The PDK used here is IHP SG13G2 with a modified .lib file: the timing, capacitance and power values were changed, while the .lef, .gds and wire RC files are unchanged. All results below are for the modified .lib, and differ from what the original PDK gives.

$ cat src/rtl/mips_regfile_sb_pkg.sv
// mips_regfile_sb_pkg: shared constants for the register file and its scoreboard.
package mips_regfile_sb_pkg;
    localparam int          REG_ZERO        = 0;
    localparam logic [6:0]  DEBUG_BUSY_ADDR = 7'h7F;
    localparam logic [31:0] DEBUG_INVALID   = 32'hFFFF_FFFF;
endpackage

$ cat src/rtl/mips_regfile_sb_reg_scoreboard.sv
// reg_scoreboard: per-register busy bits, WAW issue check and busy population counter.
module reg_scoreboard
    import mips_regfile_sb_pkg::*;
#(
    parameter int ADDR_W = 5
) (
    input  logic                   clk,
    input  logic                   rst,
    input  logic                   issue_en,
    input  logic [ADDR_W-1:0]      issue_dst,
    input  logic                   wb_en,
    input  logic [ADDR_W-1:0]      wb_addr,
    input  logic                   flush,
    output logic [(1<<ADDR_W)-1:0] busy,
    output logic                   issue_ok,
    output logic [ADDR_W:0]        busy_cnt
);
    localparam int NREG = 1 << ADDR_W;
    localparam int CW   = ADDR_W + 1;
    logic            set;
    logic            clr;
    logic [NREG-1:0] nxt;
    assign issue_ok = !(|issue_dst) || !busy[issue_dst] || (wb_en && wb_addr == issue_dst);
    assign set      = issue_en && issue_ok && |issue_dst && !flush;
    // A write-back to a register being re-claimed this cycle must not clear it.
    assign clr      = wb_en && |wb_addr && busy[wb_addr] && !(set && issue_dst == wb_addr);
    always_comb begin
        nxt = busy;
        if (clr) nxt[wb_addr] = 1'b0;
        if (set) nxt[issue_dst] = 1'b1;
        nxt[REG_ZERO] = 1'b0;
    end
    always_ff @(posedge clk or posedge rst) begin
        if (rst) begin
            busy     <= '0;
            busy_cnt <= '0;
        end else if (flush) begin
            busy     <= '0;
            busy_cnt <= '0;
        end else begin
            busy     <= nxt;
            busy_cnt <= busy_cnt + CW'(set && !busy[issue_dst]) - CW'(clr);
        end
    end
endmodule

$ cat src/rtl/mips_regfile_sb.sv
// mips_regfile_sb: parametrised register file with WB bypass and busy-bit scoreboard.
// REGFILE_DEBUG_EN adds a registered debug read port (debug_addr/debug_data).
module mips_regfile_sb
    import mips_regfile_sb_pkg::*;
#(
    parameter int DATA_W   = 32,
    parameter int ADDR_W   = 5,
    parameter int RD_PORTS = 2
) (
    input  logic                       clk,
    input  logic                       rst,
    input  logic [RD_PORTS*ADDR_W-1:0] rd_addr,
    output logic [RD_PORTS*DATA_W-1:0] rd_data,
    output logic [RD_PORTS-1:0]        rd_busy,
    input  logic                       issue_en,
    input  logic [ADDR_W-1:0]          issue_dst,
    output logic                       issue_ok,
    input  logic                       wb_en,
    input  logic [ADDR_W-1:0]          wb_addr,
    input  logic [DATA_W-1:0]          wb_data,
    input  logic                       flush,
    output logic [ADDR_W:0]            busy_cnt
`ifdef REGFILE_DEBUG_EN
    ,
    input  logic [6:0]                 debug_addr,
    output logic [31:0]                debug_data
`endif
);
    localparam int NREG = 1 << ADDR_W;
    logic [DATA_W-1:0] regs [NREG];
    logic [NREG-1:0]   busy;
    reg_scoreboard #(.ADDR_W(ADDR_W)) u_sb (
        .clk(clk),
        .rst(rst),
        .issue_en(issue_en),
        .issue_dst(issue_dst),
        .wb_en(wb_en),
        .wb_addr(wb_addr),
        .flush(flush),
        .busy(busy),
        .issue_ok(issue_ok),
        .busy_cnt(busy_cnt)
    );
    // r0 is never written, so its reset value keeps it reading zero.
    always_ff @(posedge clk or posedge rst) begin
        if (rst) for (int i = 0; i < NREG; i++) regs[i] <= '0;
        else if (wb_en && |wb_addr) regs[wb_addr] <= wb_data;
    end
    for (genvar i = 0; i < RD_PORTS; i++) begin : g_rd
        logic [ADDR_W-1:0] a;
        logic              byp;
        assign a                          = rd_addr[i*ADDR_W +: ADDR_W];
        assign byp                        = wb_en && wb_addr == a && |a;
        assign rd_data[i*DATA_W +: DATA_W] = byp ? wb_data : regs[a];
        assign rd_busy[i]                 = !byp && busy[a];
    end
`ifdef REGFILE_DEBUG_EN
    always_ff @(posedge clk or posedge rst) begin
        if (rst) debug_data <= '0;
        else debug_data <= 32'(debug_addr) < 32'(NREG) ? 32'(regs[ADDR_W'(debug_addr)]) :
                           debug_addr == DEBUG_BUSY_ADDR ? 32'(busy) : DEBUG_INVALID;
    end
`endif
endmodule

$ cat config.mk
export PLATFORM = ihp-sg13g2
export DESIGN_NAME = mips_regfile_sb
export DESIGN_NICKNAME = d
export VERILOG_FILES = /design/src/rtl/mips_regfile_sb_pkg.sv /design/src/rtl/mips_regfile_sb_reg_scoreboard.sv /design/src/rtl/mips_regfile_sb.sv
export SDC_FILE = /design/constraint.sdc
export NUM_CORES = 2
export LEC_CHECK = 0
export ABC_AREA = 1
export BUFFER_PORTS_ARGS = -buffer_cell sg13g2_buf_2
export CAP_MARGIN = 20
export CORE_UTILIZATION = 25
export DETAILED_ROUTE_END_ITERATION = 6
export LIB_FILES = /design/modified/sg13g2_stdcell_typ_1p20V_25C.lib
export PLACE_DENSITY = 0.49
export REMOVE_ABC_BUFFERS = 1
export SLEW_MARGIN = 20
export SYNTH_ARGS = -nofsm -noshare
export SYNTH_HDL_FRONTEND = slang
export SYNTH_HIERARCHICAL = 1
export SYNTH_SLANG_ARGS = --single-unit
$ cat constraint.sdc
create_clock -name clk -period 9.2 [get_ports clk]
set_input_delay 1.84 -clock clk [delete_from_list [all_inputs] [get_ports clk]]
set_output_delay 1.84 -clock clk [all_outputs]
set_load 0.01 [all_outputs]
$ cat ihp-sg13g2_excerpts/config.mk
# Some lines of ihp-sg13g2/config.mk
# The design's config.mk overrides what is set with ?=.
export DONT_USE_CELLS += \
sg13g2_lgcp_1 \
sg13g2_sighold \
sg13g2_slgcp_1 \
sg13g2_dfrbp_2
export IO_PLACER_V ?= Metal2
export IO_PLACER_H ?= Metal3
export CORE_MARGIN ?= 17.5
export PLACE_DENSITY ?= 0.65
export MIN_ROUTING_LAYER    ?= Metal2
export MAX_ROUTING_LAYER    ?= Metal5
$ cat ihp-sg13g2_excerpts/tech.lef
# Some lines of ihp-sg13g2/lef/sg13g2_tech.lef
LAYER Metal1
  TYPE ROUTING ;
  DIRECTION HORIZONTAL ;
  PITCH 0.42 ;
  WIDTH 0.16 ;
END Metal1
LAYER Metal2
  TYPE ROUTING ;
  DIRECTION VERTICAL ;
  PITCH 0.48 ;
  WIDTH 0.20 ;
END Metal2
LAYER Metal3
  TYPE ROUTING ;
  DIRECTION HORIZONTAL ;
  PITCH 0.42 ;
  WIDTH 0.20 ;
END Metal3
LAYER Metal4
  TYPE ROUTING ;
  DIRECTION VERTICAL ;
  PITCH 0.48 ;
  WIDTH 0.20 ;
END Metal4
LAYER Metal5
  TYPE ROUTING ;
  DIRECTION HORIZONTAL ;
  PITCH 0.42 ;
  WIDTH 0.20 ;
END Metal5
# Some lines of ihp-sg13g2/lef/sg13g2_stdcell.lef
SITE CoreSite
  CLASS CORE ;
  SIZE 0.48 BY 3.78 ;
END CoreSite
$ cat ihp-sg13g2_excerpts/setRC.tcl
# Some lines of ihp-sg13g2/setRC.tcl
# Resistance in kohm and capacitance in pF, per um of wire. Final timing uses extracted values instead.
set_layer_rc -layer Metal2 -resistance 2.53519E-03 -capacitance 1.69121E-04
set_layer_rc -layer Metal3 -resistance 1.54329E-03 -capacitance 1.82832E-04
set_layer_rc -layer Metal4 -resistance 6.31424E-04 -capacitance 1.66454E-04
set_layer_rc -layer Metal5 -resistance 6.84051E-04 -capacitance 8.57431E-05
set_wire_rc -signal -resistance 2.07259E-03 -capacitance 1.73072E-04
set_wire_rc -clock -resistance 2.48603E-03 -capacitance 1.44812E-04
$ cat ihp-sg13g2_excerpts/modified/cells.lib
/* Modified .lib (not the original IHP SG13G2 values) */
/* Excerpt of the modified library that the flow read. It holds, for a selection of cell families,
   the type with the most total area after synthesis. It also covers part of the worst setup path
   after synthesis. Some of that path's arcs have their delay table, with only the index points near
   the path's slews and loads. Further tables are examples, with their first few index points only.
   Everything else is left out. */
/* /design/modified/sg13g2_stdcell_typ_1p20V_25C.lib (modified) */
library (sg13g2_stdcell_typ_1p20V_25C) {
  delay_model : table_lookup;
  capacitive_load_unit (1,pf);
  leakage_power_unit : "1pW";
  time_unit : "1ns";
  voltage_unit : "1V";
  nom_voltage : 1.2;
  power_lut_template (POWER_7x7ds1) {
    variable_1 : input_transition_time;
    variable_2 : total_output_net_capacitance;
  }
  lu_table_template (TIMING_DELAY_7x7ds1) {
    variable_1 : input_net_transition;
    variable_2 : total_output_net_capacitance;
  }
  power_lut_template (passive_POWER_7x1ds1) {
    variable_1 : input_transition_time;
  }
  cell (sg13g2_a21o_1) {
    area : 12.7008;
    cell_leakage_power : 324.507;
    pin (X) {
      direction : "output";
      function : "((A1*A2)+B1)";
      max_capacitance : 0.3;
      timing () {
        related_pin : "A1";
        timing_sense : positive_unate;
        timing_type : combinational;
        cell_rise (TIMING_DELAY_7x7ds1) {
          index_1 ("0.0186, 0.0966, 0.174");
          index_2 ("0.001, 0.0234, 0.039");
          values ( \
            "0.0718841, 0.134799, 0.173971", \
            "0.103812, 0.166839, 0.205991", \
            "0.12644, 0.190465, 0.229648" \
          );
        }
      }
    }
    pin (A1) {
      direction : "input";
      capacitance : 0.00225559;
    }
    pin (A2) {
      direction : "input";
      capacitance : 0.00233009;
    }
    pin (B1) {
      direction : "input";
      capacitance : 0.00218425;
    }
  }
  cell (sg13g2_and3_1) {
    area : 12.7008;
    cell_leakage_power : 302.124;
    pin (X) {
      direction : "output";
      function : "(A*B*C)";
      max_capacitance : 0.3;
      timing () {
        related_pin : "A";
        timing_sense : positive_unate;
        timing_type : combinational;
        cell_rise (TIMING_DELAY_7x7ds1) {
          index_1 ("0.0186, 0.0966");
          index_2 ("0.001, 0.0234");
          values ( \
            "0.0575363, 0.105925", \
            "0.077888, 0.126604" \
          );
        }
      }
    }
    pin (A) {
      direction : "input";
      capacitance : 0.00185108;
    }
    pin (B) {
      direction : "input";
      capacitance : 0.00183552;
    }
    pin (C) {
      direction : "input";
      capacitance : 0.00184141;
    }
  }
  cell (sg13g2_buf_16) {
    area : 45.36;
    pin (X) {
      direction : "output";
      function : "A";
      max_capacitance : 4.8;
      timing () {
        related_pin : "A";
        timing_sense : positive_unate;
        timing_type : combinational;
        cell_rise (TIMING_DELAY_7x7ds1) {
          index_1 ("0.0186, 0.0966");
          index_2 ("0.001, 0.3744");
          values ( \
            "0.0374996, 0.0870611", \
            "0.0627187, 0.11308" \
          );
        }
      }
    }
    pin (A) {
      direction : "input";
      capacitance : 0.0127874;
    }
  }
  cell (sg13g2_buf_8) {
    area : 23.5872;
    cell_leakage_power : 1350.75;
    pin (X) {
      direction : "output";
      function : "A";
      max_capacitance : 2.4;
    }
    pin (A) {
      direction : "input";
      capacitance : 0.00642433;
    }
  }
  cell (sg13g2_dfrbpq_1) {
    area : 48.9888;
    cell_leakage_power : 689.197;
    pin (Q) {
      direction : "output";
      function : "IQ";
      max_capacitance : 0.3;
      timing () {
        related_pin : "CLK";
        timing_sense : non_unate;
        timing_type : rising_edge;
        cell_rise (TIMING_DELAY_7x7ds1) {
          index_1 ("0.0186, 0.0966, 0.174");
          index_2 ("0.001, 0.0234, 0.039");
          values ( \
            "0.0937872, 0.132934, 0.158923", \
            "0.11633, 0.155821, 0.18188", \
            "0.131731, 0.17115, 0.197203" \
          );
        }
      }
    }
    pin (CLK) {
      direction : "input";
      capacitance : 0.00227114;
      internal_power () {
        rise_power (passive_POWER_7x1ds1) {
          index_1 ("0.0186, 0.0966, 0.174");
          values ( \
            "0.00706995, 0.00682272, 0.00683962" \
          );
        }
      }
    }
    pin (D) {
      direction : "input";
      capacitance : 0.00116409;
    }
    pin (RESET_B) {
      direction : "input";
      capacitance : 0.00417106;
    }
    ff (IQ,IQN) {
      clear : "RESET_B'";
      clocked_on : "CLK";
      next_state : "D";
    }
  }
  cell (sg13g2_inv_1) {
    area : 5.4432;
    cell_leakage_power : 65.5233;
    pin (Y) {
      direction : "output";
      function : "!(A)";
      max_capacitance : 0.3;
    }
    pin (A) {
      direction : "input";
      capacitance : 0.00246601;
    }
  }
  cell (sg13g2_inv_4) {
    area : 10.8864;
    pin (Y) {
      direction : "output";
      function : "!(A)";
      max_capacitance : 1.2;
      timing () {
        related_pin : "A";
        timing_sense : negative_unate;
        timing_type : combinational;
        cell_rise (TIMING_DELAY_7x7ds1) {
          index_1 ("0.0186, 0.0966");
          index_2 ("0.001, 0.0936");
          values ( \
            "0.0090234, 0.0455812", \
            "0.0167756, 0.068485" \
          );
        }
      }
    }
    pin (A) {
      direction : "input";
      capacitance : 0.00965015;
    }
  }
  cell (sg13g2_nand2_1) {
    area : 7.2576;
    cell_leakage_power : 156.804;
    pin (Y) {
      direction : "output";
      function : "!(A*B)";
      max_capacitance : 0.3;
      timing () {
        related_pin : "A";
        timing_sense : negative_unate;
        timing_type : combinational;
        cell_fall (TIMING_DELAY_7x7ds1) {
          index_1 ("0.0186, 0.0966, 0.174");
          index_2 ("0.001, 0.0234");
          values ( \
            "0.0217075, 0.0893822", \
            "0.0381105, 0.119231", \
            "0.0473563, 0.144863" \
          );
        }
      }
      timing () {
        related_pin : "B";
        timing_sense : negative_unate;
        timing_type : combinational;
        cell_rise (TIMING_DELAY_7x7ds1) {
          index_1 ("0.0186, 0.0966, 0.174");
          index_2 ("0.001, 0.0234");
          values ( \
            "0.019065, 0.0649706", \
            "0.0376104, 0.0961006", \
            "0.0474753, 0.121032" \
          );
        }
      }
      internal_power () {
        related_pin : "B";
        rise_power (POWER_7x7ds1) {
          index_1 ("0.0186, 0.0966");
          index_2 ("0.001, 0.0234, 0.039");
          values ( \
            "0.00130434, 0.001403, 0.00138649", \
            "0.00120234, 0.00131197, 0.00131545" \
          );
        }
      }
    }
    pin (A) {
      direction : "input";
      capacitance : 0.00227988;
    }
    pin (B) {
      direction : "input";
      capacitance : 0.00235271;
    }
  }
  cell (sg13g2_nand2_2) {
    area : 10.8864;
    pin (Y) {
      direction : "output";
      function : "!(A*B)";
      max_capacitance : 0.6;
      timing () {
        related_pin : "A";
        timing_sense : negative_unate;
        timing_type : combinational;
        cell_fall (TIMING_DELAY_7x7ds1) {
          index_1 ("0.0186, 0.0966, 0.174");
          index_2 ("0.001, 0.0468");
          values ( \
            "0.0199865, 0.0925106", \
            "0.0350382, 0.122317", \
            "0.0435308, 0.148207" \
          );
        }
      }
    }
    pin (A) {
      direction : "input";
      capacitance : 0.00441738;
    }
    pin (B) {
      direction : "input";
      capacitance : 0.00451337;
    }
  }
  cell (sg13g2_nor2_1) {
    area : 7.2576;
    cell_leakage_power : 141.799;
    pin (Y) {
      direction : "output";
      function : "!(A+B)";
      max_capacitance : 0.3;
    }
    pin (A) {
      direction : "input";
      capacitance : 0.0022501;
    }
    pin (B) {
      direction : "input";
      capacitance : 0.0021601;
    }
  }
  cell (sg13g2_nor4_2) {
    area : 21.7728;
    pin (Y) {
      direction : "output";
      function : "!(A+B+C+D)";
      max_capacitance : 0.6;
      timing () {
        related_pin : "C";
        timing_sense : negative_unate;
        timing_type : combinational;
        cell_rise (TIMING_DELAY_7x7ds1) {
          index_1 ("0.0186, 0.0966");
          index_2 ("0.001, 0.0468");
          values ( \
            "0.079596, 0.31886", \
            "0.100194, 0.341587" \
          );
        }
      }
    }
    pin (A) {
      direction : "input";
      capacitance : 0.00426157;
    }
    pin (B) {
      direction : "input";
      capacitance : 0.0042307;
    }
    pin (C) {
      direction : "input";
      capacitance : 0.00419732;
    }
    pin (D) {
      direction : "input";
      capacitance : 0.00409514;
    }
  }
  cell (sg13g2_o21ai_1) {
    area : 9.072;
    cell_leakage_power : 125.374;
    pin (Y) {
      direction : "output";
      function : "!((A1+A2)*B1)";
      max_capacitance : 0.3;
      timing () {
        related_pin : "A2";
        timing_sense : negative_unate;
        timing_type : combinational;
        cell_fall (TIMING_DELAY_7x7ds1) {
          index_1 ("0.0186, 0.0966, 0.174");
          index_2 ("0.001, 0.0234");
          values ( \
            "0.0357834, 0.121642", \
            "0.0569347, 0.153554", \
            "0.0684969, 0.179863" \
          );
        }
      }
      internal_power () {
        related_pin : "B1";
        rise_power (POWER_7x7ds1) {
          index_1 ("0.0186, 0.0966");
          index_2 ("0.001, 0.0234");
          values ( \
            "0.00124282, 0.0016197", \
            "0.00113027, 0.00144649" \
          );
        }
      }
    }
    pin (A1) {
      direction : "input";
      capacitance : 0.00360756;
    }
    pin (A2) {
      direction : "input";
      capacitance : 0.00357444;
    }
    pin (B1) {
      direction : "input";
      capacitance : 0.0034343;
    }
  }
  cell (sg13g2_or2_1) {
    area : 9.072;
    cell_leakage_power : 226.343;
    pin (X) {
      direction : "output";
      function : "(A+B)";
      max_capacitance : 0.3;
      timing () {
        related_pin : "A";
        timing_sense : positive_unate;
        timing_type : combinational;
        cell_rise (TIMING_DELAY_7x7ds1) {
          index_1 ("0.0186, 0.0966, 0.174");
          index_2 ("0.001, 0.0234");
          values ( \
            "0.043966, 0.095426", \
            "0.0729537, 0.124822", \
            "0.0916477, 0.144194" \
          );
        }
      }
    }
    pin (A) {
      direction : "input";
      capacitance : 0.00190094;
    }
    pin (B) {
      direction : "input";
      capacitance : 0.00176878;
    }
  }
  cell (sg13g2_tielo) {
    area : 7.2576;
    cell_leakage_power : 69.4176;
    pin (L_LO) {
      direction : "output";
      function : "0";
    }
  }
  cell (sg13g2_xnor2_1) {
    area : 14.5152;
    cell_leakage_power : 372.005;
    pin (Y) {
      direction : "output";
      function : "!(A^B)";
      max_capacitance : 0.3;
      timing () {
        related_pin : "A";
        timing_sense : non_unate;
        timing_type : combinational;
        cell_rise (TIMING_DELAY_7x7ds1) {
          index_1 ("0.0186, 0.0966, 0.174");
          index_2 ("0.001, 0.0234, 0.039");
          values ( \
            "0.0527642, 0.180823, 0.268057", \
            "0.0794797, 0.212026, 0.299613", \
            "0.0960758, 0.238976, 0.32732" \
          );
        }
      }
    }
    pin (A) {
      direction : "input";
      capacitance : 0.00539692;
    }
    pin (B) {
      direction : "input";
      capacitance : 0.00488478;
    }
  }
}
(results with the modified .lib)
# Cells and area after synthesis, for the excerpt's cell types
# synth_cells_by_type
cell,count,total_area_um2
dfrbpq_1,1029,50409.5
nand2_1,3193,23173.5
o21ai_1,1056,9580.0
buf_8,279,6580.8
inv_1,401,2182.7
buf_16,47,2131.9
nand2_2,58,631.4
nor2_1,45,326.6
xnor2_1,9,130.6
inv_4,10,108.9
a21o_1,6,76.2
and3_1,5,63.5
nor4_2,2,43.5
or2_1,2,18.1
tielo,1,7.3
types not in the excerpt (16),2988,28241.1
total,9131,123705.8

# Worst setup path after synthesis, arc by arc
# No wires, ideal clock.
# synth_launch
kind,input -> output
port_arrival_ns,1.8400
# synth_arcs
cell,arc,edges,input_transition_ns,load_cap_pF,cell_delay_ns,t_out_ns
buf_16,A to X,fall to fall,0.0000,0.0410,0.0411,1.8811
inv_4,A to Y,fall to rise,0.0154,0.0130,0.0134,1.8945
buf_16,A to X,rise to rise,0.0110,0.0456,0.0410,1.9354
buf_16,A to X,rise to rise,0.0167,0.0776,0.0470,1.9825
o21ai_1,A2 to Y,rise to fall,0.0221,0.0042,0.0490,2.0315
nor4_2,C to Y,fall to rise,0.0402,0.0045,0.1036,2.1351
nand2_2,A to Y,rise to fall,0.0887,0.0126,0.0552,2.1902
buf_16,A to X,fall to fall,0.0435,0.0572,0.0570,2.2472
inv_8,A to Y,fall to rise,0.0184,0.0436,0.0172,2.2644
buf_16,A to X,rise to rise,0.0160,0.0253,0.0399,2.3043
nand2_1,A to Y,rise to fall,0.0135,0.0023,0.0244,2.3287
nand2_1,B to Y,fall to rise,0.0188,0.0100,0.0376,2.3663
# synth_capture
arrival_time_ns,2.3663
t_required_ns,7.3600
setup_slack_ns,4.9937

(results with the modified .lib)
==> flow_summary.toml <==
[run_status]
status = "finished with violations"
violations = "fanout limit"

[global_route]
grt.overflow.total = 0
grt_max_degree = 17
antenna_found_initial = 2
grt_pass1_vias = 64400
globalRoutemetal2Util_pct = 18.7
grt.metal3_usage_pct = 15.2
grt-busiest-layer = "Metal2"
grt_use_metal4_pct = 0.394
grtUsageTotal_pct = 8.55
grt_pass1_wl_um = 532000

[hold_path]
min_path_type = "reg2reg"

[run]
cap_violations = 0

[setup_path]
critical_path.cell_chain = "buf_2 > buf_1 > inv_4 > buf_1 > buf_1 > buf_1 > buf_1 > buf_1 > buf_1 > buf_1 > buf_1 > buf_1 > nand3_1 > nand3_1 > nand3_1 > nand2_1 > nand3_1 > nand2_1 > buf_2"
r2r_cells = 14
cp_max_fo = 8
crit-reg2reg-launch = "u_sb/busy[30]"
cp_top_family = "buffers and inverters"
critical_path.max_stage_delay_ns = 0.19
critPathLaunch = "rd_addr[2]"
critPathSlowestCell = "buf_1"
critPathLaunchType = "input port"
r2r-end = "u_sb/busy[2]"
path_buf_inv = 13
crit_cells = 19
end_kind = "output port"
critPathArrivalTime_ns = 3.79
critPathCapture = "rd_data[21]"
cp.required_ns = 7.36
rrSetupSlack_ns = 8.05
crit_path_frequent_cell = "buf_1"
critPathKind = "in2out"

[synth]
synth.top_cells.by_area = "dfrbpq_1 (41%), nand2_1 (19%), nand3_1 (12%)"
yosysSeqAreaShare_pct = 40.7
synth_top_area_share_pct = 40.7
synth_seq_cells = 1029
yosys.area.top_type = "dfrbpq_1"
syn_avg_cell_area_um2 = 13.5
postSynthCellCount = 9131
yosys_warnings = 4
syn_area_um2 = 124000
synth.distinct_cells = 31

[floorplan]
core-area_um2 = 491000
die_area_um2 = 545000
die_h_um = 738
initial_core_util_pct = 25.2
io_pins = 130
rows = 185
nWellTaps = 0
die_w_um = 738

[timing]
drv_fanout = 1
min_period_over_period_pct = 61.2
final-setup-viol-count = 0
drv_slew = 0
fin_hold_ws_ns = 0.177
fmax_mhz = 178
hold_viol_final = 0
rsz0062_at_grt = "no"
relSlewSlack_pct = 80.0
worst_clock_skew_ns = 0.00634
setup-tns-final_ns = 0
period_minus_slack_ns = 5.63
worst_pin_slew_ns = 0.502

[drt]
postRouteAntennaNets = 0
routed_wl_um = 373000
first_iter_violations = 4504
drc = 0
via_per_inst = 6.61
first_pass_iters = 5
wire_per_inst_um = 37.8
vias = 65200

[pwr]
sw_frac_of_total_pct = 27.5
p_sw_mw = 2.67
power.internal_mw = 7.03
power.density_nw_per_um2 = 76.1
clkPwrFrac_pct = 34.0
p_comb_share_pct = 15.3
p_seq_share_pct = 50.6
vdd_drop_max_uv = 2500
leakage_nw = 28600

[layout]
diodes = 0
area_growth_pct = 3.39
drive_gt1_share_pct = 4.24
nets = 9923
nFillCells = 34400

[clock_tree]
worstSkewPairLatency_ns = 0.26
cts_buffers = 178
cts_hold_buf = 0
htree_levels = 5
clockBufferDepth = 4
cts_tree = "done"
cts_resized = 0
cts_sinks = 1029
path_clk_slew_ns = 0.02
cts_setup_buffers = 0
root_buffer = "buf_16"

[place]
gp_congestion = 0.499
hpwl_um = 290000
io_buffer_count = 129
## power groups by stage
stage | registers, mW | logic [mW] | clock network [mW]
after detailed placement | 4.93 | 1.48 | 0
after floorplan | 4.87 | 0.911 | 0
after global routing | 4.99 | 1.72 | 3.48
after global placement | 4.93 | 1.45 | 0
after CTS | 4.92 | 1.48 | 3.30
final | 4.93 | 1.49 | 3.31
## per-stage QoR
stage	area [µm²]	power, mW	utilization (%)	instances	setup WS, ns
global placement	120000	6.38	24.4	9686	3.59
detailed placement	120000	6.41	24.4	9686	3.55
global route	128000	10.2	26.0	9866	3.34
CTS	128000	9.70	26.0	9866	3.55
finish	128000	9.74	26.0	9866	3.57
floorplan	109000	5.79	-	8278	0.332
## layout by cell type (no fill, tap or decap), drive strengths merged
cell	count
dfrbpq	1029
nor3	18
buf	1588
o21ai	1056
xnor2	9
nand3	1680
nor2b	31
nand3b	28
nor4	2
tielo	1
a21oi	5
nand2	3251
a21o	6
nor2	54
nand2b	673
inv	427
or2	2
nand4	1
and3	5
## worst reg2reg max path, stage delays in order, from the launching register on
cell and delay [ns]:
dfrbpq_1 0.17, nand3_1 0.07, nand2_1 0.03, inv_1 0.01, nand2_1 0.03, nand2_1 0.03
nand2_1 0.03, nor2_1 0.03, nand2_2 0.03, nand2_2 0.04, inv_4 0.03, nand3_1 0.29
o21ai_1 0.16, a21o_1 0.12, inv_1 0.01
## flip-flops by register name, summed over array words and instances (netlist names)
signal and cells:
u_sb/busy_cnt 6, u_sb/busy 31, regs 992
## layout make-up
type / count / area [µm²] / share of cell area [%]
multi-input cells: 6821 / 56400 / 44.1
clock buffers: 180 / 8140 / 6.37
repair buffers: 1408 / 10500 / 8.17
tie cells: 1 / 7.26 / 0.00567
flip-flops and latches: 1029 / 50400 / 39.4
inverters: 427 / 2450 / 1.92
## logic make-up (layout without fill, tap and decap cells)
family                    count (synthesis)  count (layout)  share of synthesized area, %
AOI/OAI and AO/OA                      1067            1067                          7.85
and+or+nand+nor                        5745            5745                          37.7
buffers and inverters                  1280            2015                          13.6
DFF                                    1029            1029                          40.7
xor gates and xnor gates                  9               9                         0.106
other                                     1               1                       0.00587
## cells in the mapped netlist, drive strengths merged
cell type	instances
tielo	1
nor2b	31
o21ai	1056
nor4	2
nand3	1680
a21o	6
inv	427
nor3	18
nand3b	28
nand4	1
or2	2
nand2b	673
a21oi	5
xnor2	9
dfrbpq	1029
nor2	54
nand2	3251
and3	5
buf	853
## worst min path at each step
stage / depth (start not counted) / end / start / slack [ns]
global placement: 2 / regs[227] / regs[227] / 0.17
detailed placement: 2 / regs[731] / regs[731] / 0.18
CTS: 2 / regs[219] / regs[219] / 0.18
finish: 2 / regs[611] / regs[611] / 0.18
global route: 2 / regs[195] / regs[195] / 0.19
floorplan: 2 / regs[100] / regs[100] / 0.17
## routing by layer
metal,up-vias,routed length [µm]
Metal3,2161,182000
Metal5,-,984
Metal4,42,17300
Metal2,31300,173000
Metal1,31700,-
(Power assumes the default switching activity.)
